<file path="src/rtl/sent_tx_frame_seq.sv">
// SENT transmit frame sequencer.
// Walks SYNC, STATUS, N x DATA, CRC and an optional PAUSE, and hands one symbol
// at a time to the pulse generator over a valid/done handshake. The serial
// message bits ride in the status nibble. The CRC-4 is computed from the
// latched frame data.
module sent_tx_frame_seq #(
  parameter int MAX_NIBBLES = 6,
  parameter int NIB_CNT_W   = 3,
  parameter int FRAME_CNT_W = 8
) (
  input  logic                     clk_tx,
  input  logic                     reset_n_tx,
  input  logic                     enable_i,
  input  logic                     channel_format_i,
  input  logic                     pause_en_i,
  input  logic [NIB_CNT_W-1:0]     nibble_count_i,
  input  logic [1:0]               status_i,
  input  logic [4*MAX_NIBBLES-1:0] data_i,
  input  logic                     data_valid_i,
  output logic                     data_ready_o,
  input  logic [15:0]              short_msg_i,
  input  logic [17:0]              enh_bit2_i,
  input  logic [17:0]              enh_bit3_i,
  output logic                     sym_valid_o,
  output logic [2:0]               sym_type_o,
  output logic [3:0]               data_nibble_o,
  input  logic                     pulse_done_i,
  output logic                     frame_done_o,
  output logic                     msg_done_o,
  output logic                     busy_o,
  output logic [FRAME_CNT_W-1:0]   frame_cnt_o
);

  localparam int IDX_W = $clog2(MAX_NIBBLES + 1);
  localparam int DW    = 4 * MAX_NIBBLES;

  localparam logic [2:0] SYM_SYNC   = 3'd0;
  localparam logic [2:0] SYM_STATUS = 3'd1;
  localparam logic [2:0] SYM_DATA   = 3'd2;
  localparam logic [2:0] SYM_CRC    = 3'd3;
  localparam logic [2:0] SYM_PAUSE  = 3'd4;

  typedef enum logic [2:0] {IDLE, SYNC, STATUS, DATA, CRC, PAUSE} state_t;

  state_t           state_q;
  logic [IDX_W-1:0] idx_q;
  logic [IDX_W-1:0] n_q;
  logic             fmt_q;
  logic             pause_q;
  logic [DW-1:0]    data_q;
  logic [15:0]      short_q;
  logic [17:0]      enh2_q;
  logic [17:0]      enh3_q;
  logic [4:0]       k_q;

  logic             accept;
  logic             frame_end;
  logic             sync_entry;
  logic             msg_latch;
  logic             k_wrap;
  logic [4:0]       k_next;
  logic [IDX_W-1:0] n_eff;
  logic [IDX_W-1:0] nxt_idx;
  logic [DW-1:0]    data_sh;
  logic [3:0]       nxt_nib;
  logic [15:0]      short_sh;
  logic [17:0]      enh2_sh;
  logic [17:0]      enh3_sh;
  logic [3:0]       status_nib;

  // CRC-4 (x^4+x^3+x^2+1, seed 0101) over n data nibbles plus one zero nibble
  function automatic logic [3:0] crc_calc(input logic [DW-1:0] d, input logic [IDX_W-1:0] n);
    logic [3:0]    c;
    logic [3:0]    nib;
    logic [DW-1:0] sh;
    logic          fb;
    c  = 4'b0101;
    sh = d;
    for (int i = 0; i <= MAX_NIBBLES; i++) begin
      nib = (i < int'(n)) ? sh[DW-1 -: 4] : 4'h0;
      sh  = sh << 4;
      if (i <= int'(n)) begin
        for (int b = 3; b >= 0; b--) begin
          fb = c[3] ^ nib[b];
          c  = {c[2:0], 1'b0};
          if (fb) c = c ^ 4'b1101;
        end
      end
    end
    return c;
  endfunction

  // Handshake decode, frame boundaries, nibble clamp and next-symbol values
  always_comb begin
    accept     = sym_valid_o & pulse_done_i;
    frame_end  = accept & (((state_q == CRC) & ~pause_q) | (state_q == PAUSE));
    sync_entry = enable_i & ((state_q == IDLE) | frame_end);
    k_wrap     = (k_q >= (fmt_q ? 5'd17 : 5'd15));
    k_next     = k_wrap ? 5'd0 : k_q + 5'd1;
    msg_latch  = sync_entry & ((state_q == IDLE) | (k_next == 5'd0));

    if (nibble_count_i == '0)
      n_eff = IDX_W'(1);
    else if (int'(nibble_count_i) > MAX_NIBBLES)
      n_eff = IDX_W'(MAX_NIBBLES);
    else
      n_eff = IDX_W'(nibble_count_i);

    nxt_idx = (state_q == DATA) ? idx_q + IDX_W'(1) : '0;
    data_sh = data_q << {nxt_idx, 2'b00};
    nxt_nib = data_sh[DW-1 -: 4];

    short_sh   = short_q << k_q;
    enh2_sh    = enh2_q << k_q;
    enh3_sh    = enh3_q << k_q;
    status_nib = {fmt_q ? enh3_sh[17] : (k_q == 5'd0),
                  fmt_q ? enh2_sh[17] : short_sh[15],
                  status_i};
  end

  // Frame sequencer: state, latched frame setup and all registered outputs
  always_ff @(posedge clk_tx) begin
    if (!reset_n_tx) begin
      state_q       <= IDLE;
      idx_q         <= '0;
      n_q           <= '0;
      fmt_q         <= 1'b0;
      pause_q       <= 1'b0;
      data_q        <= '0;
      short_q       <= '0;
      enh2_q        <= '0;
      enh3_q        <= '0;
      k_q           <= '0;
      data_ready_o  <= 1'b0;
      sym_valid_o   <= 1'b0;
      sym_type_o    <= SYM_SYNC;
      data_nibble_o <= '0;
      frame_done_o  <= 1'b0;
      msg_done_o    <= 1'b0;
      busy_o        <= 1'b0;
      frame_cnt_o   <= '0;
    end else begin
      data_ready_o <= 1'b0;
      frame_done_o <= 1'b0;
      msg_done_o   <= 1'b0;

      if (data_ready_o && data_valid_i) data_q <= data_i;

      if (sync_entry) begin
        n_q          <= n_eff;
        fmt_q        <= channel_format_i;
        pause_q      <= pause_en_i;
        data_ready_o <= 1'b1;
        if (msg_latch) begin
          short_q <= short_msg_i;
          enh2_q  <= enh_bit2_i;
          enh3_q  <= enh_bit3_i;
        end
      end

      case (state_q)
        IDLE: begin
          if (enable_i) begin
            state_q       <= SYNC;
            sym_valid_o   <= 1'b1;
            busy_o        <= 1'b1;
            sym_type_o    <= SYM_SYNC;
            data_nibble_o <= '0;
          end
        end
        SYNC: begin
          if (accept) begin
            state_q       <= STATUS;
            sym_type_o    <= SYM_STATUS;
            data_nibble_o <= status_nib;
          end
        end
        STATUS: begin
          if (accept) begin
            state_q       <= DATA;
            idx_q         <= nxt_idx;
            sym_type_o    <= SYM_DATA;
            data_nibble_o <= nxt_nib;
          end
        end
        DATA: begin
          if (accept) begin
            if (idx_q == n_q - IDX_W'(1)) begin
              state_q       <= CRC;
              sym_type_o    <= SYM_CRC;
              data_nibble_o <= crc_calc(data_q, n_q);
            end else begin
              idx_q         <= nxt_idx;
              data_nibble_o <= nxt_nib;
            end
          end
        end
        CRC: begin
          if (accept && pause_q) begin
            state_q       <= PAUSE;
            sym_type_o    <= SYM_PAUSE;
            data_nibble_o <= '0;
          end
        end
        PAUSE: begin
        end
        default: state_q <= IDLE;
      endcase

      if (frame_end) begin
        frame_done_o  <= 1'b1;
        msg_done_o    <= k_wrap;
        frame_cnt_o   <= frame_cnt_o + FRAME_CNT_W'(1);
        sym_type_o    <= SYM_SYNC;
        data_nibble_o <= '0;
        if (enable_i) begin
          state_q <= SYNC;
          k_q     <= k_next;
        end else begin
          state_q     <= IDLE;
          k_q         <= '0;
          sym_valid_o <= 1'b0;
          busy_o      <= 1'b0;
        end
      end
    end
  end

endmodule

</file>
<file path="config.mk">
export PLATFORM = ihp-sg13g2
export DESIGN_NAME = sent_tx_frame_seq
export DESIGN_NICKNAME = d
export VERILOG_FILES = /design/src/rtl/sent_tx_frame_seq.sv
export SDC_FILE = /design/constraint.sdc
export NUM_CORES = 1
export LEC_CHECK = 0
export ABC_AREA = 0
export BUFFER_PORTS_ARGS = -buffer_cell sg13g2_buf_2
export CORE_MARGIN = 20
export CORE_UTILIZATION = 60
export DETAILED_ROUTE_END_ITERATION = 12
export PLACE_DENSITY = 0.9
export SYNTH_ARGS = -nofsm -noshare
export SYNTH_HDL_FRONTEND = slang
export SYNTH_SLANG_ARGS = --single-unit
</file>
<file path="constraint.sdc">
create_clock -name clk_tx -period 4.52 [get_ports clk_tx]
set_input_delay 0.452 -clock clk_tx [delete_from_list [all_inputs] [get_ports clk_tx]]
set_output_delay 0.452 -clock clk_tx [all_outputs]
set_load 0.01 [all_outputs]
</file>
Yosys cells after proc, flatten, opt, wreduce, memory -nomap -nowiden
Cells that the tools add are included.
W data, S select, Z words.
- input bits: 88
- register bits: 112
- equal/unequal tests: 20
- reduce and logical (&&, ||, !) cells: 15
- mux-type cells: 210
- add/subtract/negate cells: 4
- shift operators: 4
- $lt $le $gt $ge: 14
- bitwise gates (word level): 60
- operators with widths (cell ; number):
    $mux W4 ; 172
    $not A3 Y3 ; 27
    $mux W3 ; 18
    $shl A18 B5 Y18 ; 2
    $shl A24 B5 Y24 ; 1
    $xor A1 B1 Y1 ; 23
    $pmux W4 S5 ; 1
    $pmux W3 S6 ; 1
    $shl A16 B5 Y16 ; 1
    $mux W5 ; 3
    $pmux W3 S5 ; 1
    $reduce_and A7 Y1 ; 2
    $mux W1 ; 13
    $ne A2 B2 Y1 const B ; 6
    $ne A3 B3 Y1 const B ; 4
    $logic_not A5 Y1 ; 2
    $le A3 B3 Y1 const A ; 3
    $add A8 B1 Y8 const B ; 1
    $eq A3 B2 Y1 const B ; 2
    $eq A3 B3 Y1 const B ; 2
    $le A2 B3 Y1 const A ; 2
    $logic_not A3 Y1 ; 2
    $lt A1 B3 Y1 const A ; 2
    $lt A2 B3 Y1 const A ; 2
    22 further kinds ; 34

Depth between registers and ports, before layout
Gate-level depths: netlist of run 1.
- depth after elaboration: 192
- mapped depth: 24
- depth with buffers taken out: 18

Worst setup path before layout of run 1
OpenSTA, ideal clock, no wires.
- path type: flip-flop to flip-flop
- start point: register data_q[21]
- end point: register data_nibble_o[2]
- period minus slack after synthesis: 3.259 ns
- data arrival time: 3.140 ns
- path buffers: 1
- cell stages (with the launch flop): 20
- setup time: 0.119 ns
- setup slack: 1.261 ns
- cells stage by stage: dfrbpq_1 -> buf_8 -> xnor2_1 -> xnor2_1 -> mux2_1 -> o21ai_1 -> xnor2_1 -> mux2_1 -> and4_1 -> nor4_1 -> xnor2_1 -> xnor2_1 -> mux2_1 -> xnor2_1 -> mux2_1 -> nor4_2 -> xor2_1 -> nand2_2 -> mux2_1 -> a21o_1
- longest elaborated chain between the ends: 178
- elaborated cells on any way between the ends: 201
- classes of those cells: 154 x mux; 47 x bitwise
- ends and longest elaborated chain (what ; line ; source):
    start: declaration ; 50 ; logic [DW-1:0] data_q;
    start signal: assignment ; 147 ; if (data_ready_o && data_valid_i) data_q <= data_i;
    $mux W4 * ; 80 ; nib = (i < int'(n)) ? sh[DW-1 -: 4] : 4'h0;
    $xor A1 B1 Y1 * ; 84 ; fb = c[3] ^ nib[b];
    $mux W4 * ; 86 ; if (fb) c = c ^ 4'b1101;
    $mux W4 * ; 188 ; if (idx_q == n_q - IDX_W'(1)) begin
    $mux W4 * ; 187 ; if (accept) begin
    $mux W4 * ; 161 ; case (state_q)
    $mux W4 * ; 123 ; if (!reset_n_tx) begin
    $xor A1 B1 Y1 or $not A3 Y3 (tied branches) ; n/a ;
    [162 not listed] ; n/a ;
    $mux W4, on equally long branches ; 161, 187 ;
    $mux W4, on equally long branches ; 123, 161 ;
    $not A3 Y3 (no line) or $mux W4 (tied branches) ; n/a ;
    $mux W4 ; 86 ;
    $mux W4 * ; 82 ; if (i <= int'(n)) begin
    $mux W4 * ; 188 ;
    $mux W4 * ; 187 ;
    $pmux W4 S5 * ; 161 ;
    end signal: assignment ; 183 ; data_nibble_o <= nxt_nib;
    end signal: assignment ; 191 ; data_nibble_o <= crc_calc(data_q, n_q);
    end signal: assignment ; 194 ; data_nibble_o <= nxt_nib;
    end: declaration ; 26 ; output logic [3:0] data_nibble_o,
Every way passes the cells marked *; elsewhere a longest branch is shown, timed or not. The select of a mux whose other input is x is not followed.
A chain may end at the register's enable or synchronous reset.

Final worst setup path of run 1
Same ends and word-level chain as after synthesis.

==> impl.org, run 1 <==
** Status
- Run status :: complete, but fails checks
- Violated checks :: fanout limit

** Synth
- Warning count from the yosys run :: 1
- Number of distinct library cell variants in the gate-level netlist after synthesis :: 37
- Of the synthesized area, sequential elements account for 38.85%.
- Commonest register cell after synthesis :: dfrbpq_1
- In this run the cell area of the synthesized design comes to 0.01413 sq mm.
- Number of instances in the synthesized netlist :: 907
- Mean instance size in the synthesized netlist :: 15.57 sq um
- Total of flip-flops plus latches after synthesis :: 112

** STA
- The number of max-slew violations in the final report came to 0.
- Hold WS :: 0.3034 ns
- After layout, the minimum clock period comes to 4.131 ns.
- In the finished design, the share of the clock period the worst path needs comes to 91.40%.
- Actual slew at the worst max-slew pin :: 0.5337 ns
- Headroom to the max-slew limit came out at 78.71%.
- Top achievable clock speed :: 0.2420 GHz
- Final setup TNS :: 0 ns
- RSZ-0062 raised after global routing :: false
- Number of max-fanout violations in the final report :: 1
- Between clock sinks in the finished design, the worst skew comes to 0.004839 ns.
- Number of hold violations in the final report :: 0
- Setup violations remaining at the end of the flow were counted as 0.

** Route
- For this block, the initial DRC count from the detailed router was 446.
- Number of vias per cell :: 6.223
- Antenna-violating nets left :: 0
- The pre-antenna-repair detailed-routing pass consisted of 4 iterations.
- Dividing the detail-routed wire length by the instance count gives 26.34 microns.
- Wires add up to 29,580 microns.
- Total via count in the routed design :: 6,988
- Number of DRC violations after detailed routing :: 0

** Layout
- The filler cells instantiated in the layout total 970.
- The multi-input combinational cells in the finished layout cover a total of 0.007833 sq mm.
- The net count of the finished layout is 1,213.
- FF/Latch Area :: 0.005487 sq mm
- The top cell types in the final layout, fill and taps aside, are dfrbpq_1 (112), tiehi (112), buf_2 (107).
- Cells fill 72.90% of the core in the end.
- Compared with the post-synthesis result, the final layout area differs by 16.49%.
- The post-route netlist has 11.93% of its cells at a drive strength greater than 1.
- Antenna cells :: 0

** Worst setup path
- Biggest cell delay along the critical path :: 0.40 ns
- CP arrival :: 4.32 ns
- Among cell families on the critical path, the largest total delay comes from XOR/XNOR gates.
- Destination of the worst register-to-register timing path :: data_nibble_o[2]
- Top fanout value on the critical path :: 8
- Data on the critical path is required at its endpoint by 4.70 ns.
- Buffers & Inverters on Critical Path :: 2
- Launch point of the worst reg-to-reg path :: data_q[21]
- CP most frequent cell :: xnor2_1
- Cells traversed along the worst timing path :: xnor2_1, xnor2_1, nand3_1, a221oi_1, xnor2_1, nand3_1, and3_2, or3_1, a221oi_1, buf_1, xor2_1, inv_2, xnor2_1, mux2_1, nor4_2, xor2_1, nand2_2, mux2_1, a21o_1
- Setup slack on the worst flop-to-flop path :: 0.39 ns
- The slowest stage of the critical path is the a221oi_1 cell.
- Element type at the critical path start :: register
- The number of cells on the worst reg-to-reg path is 19.
- CP Class :: reg2reg
- Category of the worst setup path capture point :: register

** Floorplanning
- Cell row count :: 39
- Core area :: 0.02257 sq mm
- 108 I/O pins were placed.
- The design received a total of 0 well taps at floorplan.
- Overall die area :: 0.03742 sq mm
- Initial standard-cell utilization of the core :: 62.58%
- Die Span Y :: 193.4 microns
- The die is 193.4 microns wide.

** Clock tree
- The number of gates resized after CTS was 0.
- Clock latency reported for the late side of the worst-skew pair :: 0.30 ns
- Worst-path clk slew :: 0.03 ns
- Hold buffers post-CTS :: 0
- CTS max path bufs :: 2
- The H-tree was split into 4 levels.
- Clock tree synthesis found a total of 112 sinks.
- Number of buffers created by CTS :: 17
- Root buf cell :: buf_8
- Once the clock tree was built, the setup fixing pass inserted 0 buffers.
- TritonCTS built the clock tree.

** Power and ir drop
- The analysis attributes to net switching a power of 0.9370 mW.
- Summed over all cells, the static leakage comes to 489.7 nW.
- The share of total power dissipated in combinational logic is 32.3%.
- Ratio of total power to cell area :: 215.2 mW/mm^2
- Largest voltage drop on the vdd net :: 4.683 mV
- The internal power of the cells totals 2.604 mW.
- Per report_power, the sequential group accounts for 45.1% of the total.
- Summing internal, switching and leakage power gives 3.542 mW.
- Net switching is 26.46% of the power.
- The clock network accounts for 22.6% of the total power.

** Placed design
- Placed wire-length estimate :: 22,570 microns
- RePlAce Congestion :: 0.5326
- Input and output buffers added on the ports amount to 107.

** Min path
- Hold-critical path depth :: 2
- The min-delay analysis places its worst path in the category reg2reg.
- The startpoint identified for the worst hold timing path is sym_type_o[0].
- For hold timing, the worst endpoint is sym_type_o[0].

** Global routing
- Global routing consumed, over all layers together, 10.70% of the routing resources.
- The first global-routing pass estimated 46,010 microns of wire.
- The total overflow left after global routing is 0.
- Entering global routing, the biggest net connects 17 pins.
- Via count of the first global-routing pass :: 6,795
- The number of antenna violations at the first check in global routing is 0.

** Job
- Across the run, the number of max-cap violations was 0.
sequential cells by signal (all words and copies together), names as in the netlist:
register and cells:
data_q 24, enh2_q 18, enh3_q 18, short_q 16, frame_cnt_o 8, k_q 5
data_nibble_o 4, idx_q 3, n_q 3, state_q 3, sym_type_o 3, busy_o 1
data_ready_o 1, fmt_q 1, frame_done_o 1, msg_done_o 1, pause_q 1, sym_valid_o 1
power by group through the flow:
stage	Clock (mW)	Sequential, mW	Combinational [mW]
final	0.799	1.60	1.15
after global routing	0.844	1.61	1.25
after CTS	0.808	1.60	1.13
after detailed placement	0	1.61	1.11
after global placement	0	1.60	1.08
after floorplan	0	1.57	0.944
cell type report:
| cell class | instances | share of cell area, % |
|---|---|---|
| inverter | 25 | 0.8380 |
| sequential | 112 | 33.34 |
| timing repair buffer | 171 | 8.722 |
| clock buffer | 17 | 4.554 |
| tie | 112 | 4.940 |
| multi-input combinational | 686 | 47.60 |
worst register-to-register path, delay by kind of cell, from the launching register on:
family | cells | stage delay, ns
xor+xnor | 6 | 1.33
simple gates | 6 | 0.92
compound gates | 3 | 0.85
mux | 2 | 0.33
buf+inv | 2 | 0.31
flops | 1 | 0.27
stage by stage:
step / cell area [sq um] / instances / worst slack (ns)
finish: 16450 / 1123 / 0.3886
global route: 16450 / 1123 / 0.1195
CTS: 16450 / 1123 / 0.4898
detailed placement: 15710 / 1106 / 0.5502
global placement: 15710 / 1106 / 0.7314
floorplan: 14930 / 1018 / 1.261
per-layer routing:
metal / up-vias / GRT usage, % / routed length (microns)
Metal1: 3539 / - / -
Metal2: 3160 / 29.70 / 16770
Metal4: 0 / 0.5653 / 1646
Metal3: 289 / 14.35 / 11170
Metal5: - / 0 / 0
worst max-delay path by stage:
stage                     cells after the start  slack [ns]        from          endpoint
after detailed placement                     19        0.55  data_q[21]  data_nibble_o[2]
after CTS                                    19        0.49  data_q[21]  data_nibble_o[2]
after global routing                         19        0.12  data_q[21]  data_nibble_o[2]
after floorplan                              19        1.26  data_q[21]  data_nibble_o[2]
after global placement                       19        0.73  data_q[21]  data_nibble_o[2]
final                                        19        0.39  data_q[21]  data_nibble_o[2]
cells by family after synthesis:
kind of cell | Yosys count | share of synthesized area [%]
xor gates and xnor gates | 78 | 8.016
muxes | 101 | 14.70
AOI/OAI and AO/OA | 147 | 10.41
DFF | 112 | 38.85
other | 1 | 0.05138
buffers and inverters | 108 | 5.652
and+or+nand+nor | 360 | 22.33
Yosys cell counts (all sizes together) (11+ instances only):
cell type / number / area share (%)
nand2: 78 / 4.1
or2: 11 / 0.71
buf: 83 / 4.7
mux2: 89 / 11
xnor2: 49 / 5.0
mux4: 12 / 3.2
a22oi: 18 / 1.4
nor2: 74 / 3.9
a21oi: 64 / 4.1
nand3: 46 / 3.0
inv: 25 / 0.98
xor2: 29 / 3.0
o21ai: 43 / 2.8
dfrbpq: 112 / 39
a221oi: 14 / 1.4
and2: 72 / 4.6
nand2b: 11 / 0.71
nor3: 22 / 1.4
(Power assumes the default switching activity.)
==> inputs of run 2 (changes only) <==
CORE_UTILIZATION = 64   (was 60)
PLACE_DENSITY = 0.95   (was 0.9)
clock period = 5.1 ns   (was 4.52 ns; I/O delays follow)
==> run 2 against run 1 <==
  * The flow still finishes with violations (fanout limit)
  * Register-to-register slack better by 0.62 ns
  * Utilization is 4.2 points higher
  * Combinational power fell by 10%
  * Sequential share of layout area rose by 0.074 points
  * Critical path type unchanged
==> impl.org, run 2 (synthesis results as in run 1) <==
** Status
- Run status :: complete, but fails checks
- Violated checks :: fanout limit

** Worst setup path
- The number of cells on the worst reg-to-reg path was 19 (unchanged).
- Top fanout value on the critical path :: 8 (unchanged)
- Setup slack on the worst flop-to-flop path :: 1.01 ns (+0.62 ns)
- The critical path ends at data_nibble_o[2].
- Launch point of the worst reg-to-reg path :: data_q[21]
- Cells traversed along the worst timing path :: xnor2_1, xnor2_1, nor2_2, a221oi_1, xnor2_1, nand3_1, and3_2, or3_1, a221oi_1, buf_1, xor2_1, inv_2, xnor2_1, mux2_1, nor4_2, xor2_1, nand2_2, mux2_1, a21o_1
- The setup path with the least slack is of type reg2reg.
- STA classifies the critical path startpoint as a register.
- The highest cell delay on the worst timing path is 0.42 ns (+0.02 ns).
- Destination of the worst register-to-register timing path :: data_nibble_o[2]
- STA classifies the critical path endpoint as a register.
- The data required time at the worst endpoint was 5.28 ns (+0.58 ns).
- Among the stages of the critical path, the cell type that occurs most often is xnor2_1.
- Slowest stage cell, crit path :: a221oi_1
- CP arrival :: 4.27 ns (-0.05 ns)
- The critical path starts at data_q[21].

** Layout
- The number of inserted filler cells in the final layout came to 794 (-18%).
- The antenna diode count came to 0 (unchanged).
- The post-route core utilization was 77.07% (+4.2 points).
- Most flop-heavy register :: data_q
- The net total in the final layout is 1,208 (-0.41%).
- FF/Latch Area :: 0.005487 sq mm (unchanged)
- Flip-flop count of the largest register, all copies and words added :: 24 (unchanged)
- The area of the multi-input gates came to 0.007833 sq mm (unchanged).
- Leading cell types in the layout, fill and taps excluded :: dfrbpq_1 (112), tiehi (112), buf_2 (107)
- Ratio of cells with drive above 1 in the final layout :: 11.99% (+0.053 points)
- Layout area overhead :: 16.24%
- Registers with the most flip-flops :: data_q (24), enh2_q (18), enh3_q (18)

** STA
- Number of max-fanout violations in the final report :: 1 (unchanged)
- Number of hold violations in the final report :: 0 (unchanged)
- Final setup TNS :: 0 ns (unchanged)
- The upper clock frequency limit came to 0.2444 GHz (+0.95%).
- The actual transition at the worst max-transition pin was 0.5204 ns (-0.01332 ns).
- Period Utilization, post-route :: 80.24% (-11 points)
- The setup-violating endpoint count in the final report came to 0 (unchanged).
- RSZ-0062 raised after global routing :: false
- Rel. slew slack :: 79.25% (+0.53 points)
- Time the worst path needs with I/O delays and setup :: 4.092 ns (-0.03895 ns)
- Setup skew after layout :: 0.004707 ns (-0.0001314 ns)
- The number of max-slew violations in the final report is 0 (unchanged).

** Route
- The via count came to 7,452 (+6.6%).
- Antenna-violating nets left :: 0 (unchanged)
- Post-Route WL :: 33,290 microns (+13%)
- The sum of Metal3 wire segment lengths after detailed routing is 12,550 microns (+12%).
- Number of DRC violations after detailed routing :: 0 (unchanged)
- Avg WL per Cell :: 29.78 microns (+13%)
- The routed via count divided by cell count is 6.665 (+7.1%).
- The sum of Metal4 wire segment lengths after detailed routing is 2776 microns (+69%).
- The number of DRC violations after detailed-routing iteration 0 is 619 (+39%).
- Iteration count of the initial detailed-routing pass :: 5 (+1)
- The sum of routed wire segments on Metal2 was 17,910 microns (+6.8%).

** Job
- The count of max-cap constraint violations is 0 (unchanged).

** Power and ir drop
- Sw frac :: 27.35% (+0.90 points)
- Largest voltage drop on the vdd net :: 2.071 mV (-56%)
- The clock network power share is 22.6% (about the same).
- The internal power is 2.307 mW (-11%).
- Sequential fraction of design power :: 44.8% (-0.3 points)
- The overall power was 3.177 mW (-10%).
- Ratio of total power to cell area :: 193.5 mW/mm^2 (-10%)
- Leakage power summed over all cells :: 427.8 nW (-13%)
- The power dissipated by switching net loads came to 0.8689 mW (-7.3%).
- Comb pwr share :: 32.6% (+0.3 points)

** Clock tree
- TritonCTS built the clock tree.
- The total clock buffers created by CTS was 17 (unchanged).
- The number of buffers on the longest clock path came to 2 (unchanged).
- Number of buffers inserted to repair setup after CTS :: 0 (unchanged)
- CTS HTree Levels :: 4 (unchanged)
- The clock sink count came to 112 (unchanged).
- Worst-path clk slew :: 0.03 ns (about the same)
- The number of instances resized during post-cts repair came to 0 (unchanged).
- Hold buffers post-CTS :: 0 (unchanged)
- Root buf cell :: buf_8
- The insertion delay of the later-clocked pin in the worst-skew pair is 0.30 ns (about the same).

** Global routing
- The total congestion overflow came to 0 (unchanged).
- The global-route usage over all layers came to 12.36% (+1.7 points).
- The number of antenna violations at the first check in global routing is 0 (unchanged).
- The pin count of the biggest net entering global routing is 17 (unchanged).
- The number of global-route vias before repair was 7,234 (+6.5%).
- The first-pass GRT wire length is 51,180 microns (+11%).

** Floorplanning
- Number of well taps :: 0 (unchanged)
- The width of the chip is 188.6 microns (-2.5%).
- The cell row count came to 38 (-2.6%).
- Die Span Y :: 188.6 microns (-2.5%)
- The area of the core is 0.02130 sq mm (-5.6%).
- The number of primary I/O pins was 108 (unchanged).
- Overall die area :: 0.03555 sq mm (-5.0%)
- Initial standard-cell utilization of the core :: 66.30% (+3.7 points)

** Placed design
- The weighted congestion reported at the end of routability-driven placement is 0.5417 (+1.7%).
- The count of input and output buffers is 107 (unchanged).
- Placed wire-length estimate :: 23,330 microns (+3.4%)

** Min path
- Hold crit path type :: reg2reg
run 2: cell types whose count changed in the layout (fill, tap and decap cells not counted), sizes merged:
cell	previous run	this run
buf	188	183
run 2: worst max-delay path, delay by kind of cell, from the launching register on:
kind                      cells  cell delay [ns]
xor gates and xnor gates      6             1.28
and+or+nand+nor               6             0.92
AOI/OAI and AO/OA             3             0.89
muxes                         2             0.32
buffers and inverters         2             0.31
DFF                           1             0.26
run 2: area by class of cell:
| type | instances | share of cell area, % |
|---|---|---|
| sequential | 112 | 33.42 |
| tie | 112 | 4.951 |
| multi-input combinational | 686 | 47.71 |
| inverter | 25 | 0.8399 |
| timing repair buffer | 166 | 8.520 |
| clock buffer | 17 | 4.564 |
run 2: per-layer routing:
layer / GRT usage, % / share of wire [%] / up-vias
Metal1: - / - / 3520
Metal2: 34.01 / 54 / 3510
Metal3: 16.56 / 38 / 416
Metal4: 1.110 / 8.3 / 6
Metal5: 0 / 0.17 / -
run 2: how the worst min path moves through the flow:
| stage | slack, ns | to | cells past startpoint | startpoint |
|---|---|---|---|---|
| CTS | 0.31 | sym_type_o[0] | 2 | sym_type_o[0] |
| detailed placement | 0.30 | sym_type_o[0] | 2 | sym_type_o[0] |
| global route | 0.32 | sym_type_o[0] | 2 | sym_type_o[0] |
| floorplan | 0.29 | data_q[7] | 2 | data_q[7] |
| finish | 0.31 | sym_type_o[0] | 2 | sym_type_o[0] |
| global placement | 0.29 | sym_type_o[0] | 2 | sym_type_o[0] |
run 2: per-stage QoR:
stage / worst slack (ns) / cells / hold slack [ns] / instance area (sq um)
global route: 0.6079 / 1118 / 0.3234 / 16420
finish: 1.008 / 1118 / 0.3070 / 16420
CTS: 1.059 / 1118 / 0.3100 / 16420
detailed placement: 1.090 / 1101 / 0.3012 / 15670
global placement: 1.283 / 1101 / 0.2852 / 15670
floorplan: 1.841 / 1018 / 0.2864 / 14930
run 2: power by group through the flow:
stage / logic, mW / registers, mW / clock network, mW
2_1_floorplan: 0.836 / 1.39 / 0
3_3_place_gp: 0.953 / 1.42 / 0
3_5_place_dp: 0.989 / 1.42 / 0
4_1_cts: 1.01 / 1.42 / 0.723
5_1_grt: 1.12 / 1.43 / 0.749
6_report: 1.03 / 1.42 / 0.719
==> inputs of run 3 (changes only) <==
ABC_AREA = 1   (was 0)
CORE_UTILIZATION = 58   (was 64)
PLACE_DENSITY = 0.89   (was 0.95)
clock period = 4 ns   (was 5.1 ns; I/O delays follow)
==> run 3 against run 2 <==
  * The flow still finishes with violations (fanout limit)
  * Worst setup slack worse by 0.71 ns
  * Combinational power is 61% higher
  * Critical path depth is 22 higher
  * Clock-buffer cell count stayed put
  * Global-route usage is 2.1 points lower
  * Hold slack worse by 0.017 ns
  * Non-clock buffer count is 1 lower
  * Synthesized cell count is 5.0% higher
  * Register-to-register slack worse by 0.71 ns
  * Die area is 1.5% lower
  * Largest power group unchanged
==> impl.org, run 3 <==
** Layout
- The number of inserted filler cells in the final layout is 987 (+24%).
- The share of layout cells above drive strength 1 is 14.72% (+2.7 points).
- The non-filler instance count after layout was 1,196 (+7.0%).
- Leading cell types in the layout, fill and taps excluded :: a21oi_1 (144), inv_1 (140), o21ai_1 (134)
- From synthesis to final layout, the design area changed by 20.43%.
- Flip-flop count of the largest register, all copies and words added :: 24 (unchanged)
- The largest registers in the layout are data_q (24), enh2_q (18), enh3_q (18).
- More flip-flops sit in one register than any other, and that register is data_q.
- Post-layout util :: 71.70% (-5.4 points)
- The post-route standard cell area excluding fillers was 0.01513 sq mm (-7.9%).
- The antenna diode count was 0 (unchanged).
- The library cell used most frequently in the layout, excluding fill and tap cells, is a21oi_1.
- The net total in the final layout was 1,286 (+6.5%).

** Synth
- Warning count from the yosys run :: 1 (unchanged)
- Number of distinct library cell variants in the gate-level netlist after synthesis :: 31 (-16%)
- In the synthesized netlist the dominant register cell turns out to be dfrbpq_1.
- Summed over all instances, the cell type with the most area after synthesis is dfrbpq_1.
- Netlist Area Pre-Place :: 0.01256 sq mm (-11%)
- Leading cell types by count after synthesis :: a21oi_1 (145), inv_1 (140), o21ai_1 (134)
- The portion of synthesized cell area occupied by the leading cell type is 43.68% (+4.8 points).
- Sorting the synthesized cells by area gives the leading types as dfrbpq_1 (44%), a21oi_1 (10%), o21ai_1 (9.7%), nand2_1 (6.8%), inv_1 (6.1%).
- Number of instances in the synthesized netlist :: 952 (+5.0%)
- Sequential-to-total area share from yosys stat :: 43.68% (+4.8 points)
- The flip-flop and latch count after synthesis came to 112 (unchanged).
- The most common cell in the synthesized netlist is a21oi_1.
- The synthesized area divided by synthesized cell count was 13.19 sq um (-15%).

** STA
- Period Utilization, post-route :: 92.56% (+12 points)
- The upper clock frequency limit was 0.2701 GHz (+11%).
- The max-fanout violation count was 1 (unchanged).
- Number of hold violations in the final report :: 0 (unchanged)
- Setup skew after layout :: 0.004707 ns (-0.0000007300 ns)
- The worst hold slack across all endpoints is 0.2904 ns (-0.01658 ns).
- Actual slew at the worst max-slew pin :: 0.5301 ns (+0.009739 ns)
- The number of max-slew violations in the final report is 0 (unchanged).
- Final setup slack of the worst path :: 0.2977 ns (-0.7098 ns)
- The setup-violating endpoint count in the final report was 0 (unchanged).
- The minimum clock period after layout was 3.702 ns (-0.3902 ns).
- Final setup TNS :: 0 ns (unchanged)
- The relative max-transition margin came to 78.86% (-0.39 points).

** Worst setup path
- The data required time at the worst endpoint is 4.17 ns (-1.11 ns).
- The endpoint arrival time on the critical path came to 3.88 ns (-0.39 ns).
- The most numerous cell type found on the critical path is nand2_2.
- The worst setup path is launched from a register.
- The worst setup path is captured at a register.
- Top fanout value on the critical path :: 8 (unchanged)
- The highest cell delay on the worst timing path is 0.23 ns (-0.19 ns).
- Slowest stage cell, crit path :: dfrbpq_1
- The critical path in this run is classified as reg2reg.

** Clock tree
- Worst-path clk slew :: 0.03 ns (about the same)
- The number of hold buffers added after CTS is 0 (unchanged).
- TritonCTS built the clock tree.
- Root buf cell :: buf_8
- CTS max path bufs :: 2 (unchanged)
- CTS HTree Levels :: 4 (unchanged)
- Clock sinks :: 112 (unchanged)
- The total clock buffers created by CTS is 17 (unchanged).
- Clock latency reported for the late side of the worst-skew pair :: 0.30 ns (about the same)

** Floorplanning
- I/O pin count :: 108 (unchanged)
- The width of the chip came to 187.2 microns (-0.74%).
- The die extent in y is 187.2 microns (-0.74%).
- The starting utilization of the core area came to 59.54% (-6.8 points).
- Cell row count :: 38 (unchanged)
- Overall die area :: 0.03503 sq mm (-1.5%)
- Number of well taps :: 0 (unchanged)
- The area of the core was 0.02110 sq mm (-0.97%).

** Placed design
- Placed wire-length estimate :: 20,920 microns (-10%)
- The weighted congestion reported at the end of routability-driven placement was 0.5226 (-3.5%).
- Count of buffers inserted at the top-level ports :: 107 (unchanged)
- The standard cell area after detailed placement is 0.01433 sq mm (-8.6%).
- Pre-CTS WS :: 0.3798 ns (-0.7098 ns)
- The number of instances in the placed design is 1,174 (+6.6%).

** Global routing
- The pin count of the biggest net entering global routing was 17 (unchanged).
- Global-route wire length before repair :: 41,500 microns (-19%)
- The global-route usage over all layers was 10.26% (-2.1 points).
- Initial antenna violation count :: 0 (unchanged)
- The number of global-route vias before repair is 6,565 (-9.2%).
- GR Overflow Total :: 0 (unchanged)

** Power and ir drop
- The maximum VDD drop came to 6.864 mV (+230%).
- The overall power was 4.523 mW (+42%).
- The reported leakage power was 464.3 nW (+8.5%).
- Ratio of total power to cell area :: 299.0 mW/mm^2 (+55%)

** Status
- The final reports fail on fanout limit.
- Run status :: complete, but fails checks

** Route
- The number of DRC violations after detailed-routing iteration 0 is 398 (-36%).
- Total via count in the routed design :: 6,887 (-7.6%)
- Iteration count of the initial detailed-routing pass :: 5 (unchanged)
- The routed via count divided by cell count came to 5.758 (-14%).
- Post-Route WL :: 26,550 microns (-20%)
- Antenna-violating nets left :: 0 (unchanged)
- The DRC violations left came to 0 (unchanged).
- The post-detailed-route wirelength per cell is 22.19 microns (-25%).

** Job
- The count of max-cap constraint violations is 0 (unchanged).

** Min path
- Hold crit path type :: reg2reg
-- run 3: cell count changes in the layout (fill, tap and decap cells not counted), sizes merged, moves of 17 or more --
cell / previous run / this run
inv: 25 / 144
o21ai: 43 / 134
mux2: 89 / 0
a21oi: 64 / 148
nand2: 78 / 154
and2: 72 / 2
xnor2: 49 / 23
xor2: 29 / 5
nand3: 46 / 63
-- run 3: cell type report --
type | count | area, sq um | area share, %
inverters | 144 | 794.7 | 5.254
repair buffers | 165 | 1401 | 9.260
clock buffers | 17 | 749.3 | 4.954
tie cells | 112 | 812.9 | 5.374
multi-input cells | 646 | 5882 | 38.89
flip-flops and latches | 112 | 5487 | 36.27
-- run 3: cells by family after synthesis --
family	Yosys count	share of synthesized area (%)
AO/OA/AOI/OAI	303	22.52
XOR/XNOR	28	3.236
buffers and inverters	193	9.476
flip-flops	112	43.68
other	1	0.05778
AND/OR/NAND/NOR	315	21.03
-- run 3: repair_timing --
item / in CTS / in global routing
setup buffers: 0 / 5
endpoints found under the setup margin: 0 / 3
hold endpoints to repair: 0 / 0
gates resized for setup: 0 / 2
-- run 3: path summary, 6_finish.rpt --
kind	startpoint	end	slack, ns	depth (start not counted)
worst max-delay path	n_q[2]	data_nibble_o[2]	0.30	41
worst min-delay path	enh2_q[6]	enh2_q[6]	0.29	2
worst max register to register	n_q[2]	data_nibble_o[2]	0.30	41
worst min register to register	enh2_q[6]	enh2_q[6]	0.29	2
-- run 3: where the power goes --
part | internal [mW] | total (mW) | switching [mW]
registers | 1.85 | 1.95 | 0.0959
clock network | 0.598 | 0.911 | 0.312
logic | 0.600 | 1.66 | 1.06
-- run 3: layer usage --
layer   part of all wire, %  track usage [%]  vias up  wire, microns
Metal2                   55            28.10     3004          14560
Metal1                    -                -     3597              -
Metal5                    0                0        -              0
Metal3                   38            13.98      286          10040
Metal4                  7.3           0.6483        0           1947
-- run 3: critical path, delay by kind of cell (launching register included) --
family                 cells  cell delay (ns)
DFF                        1             0.23
buffers and inverters      3             0.30
and+or+nand+nor           36             2.88
AOI/OAI and AO/OA          2             0.14
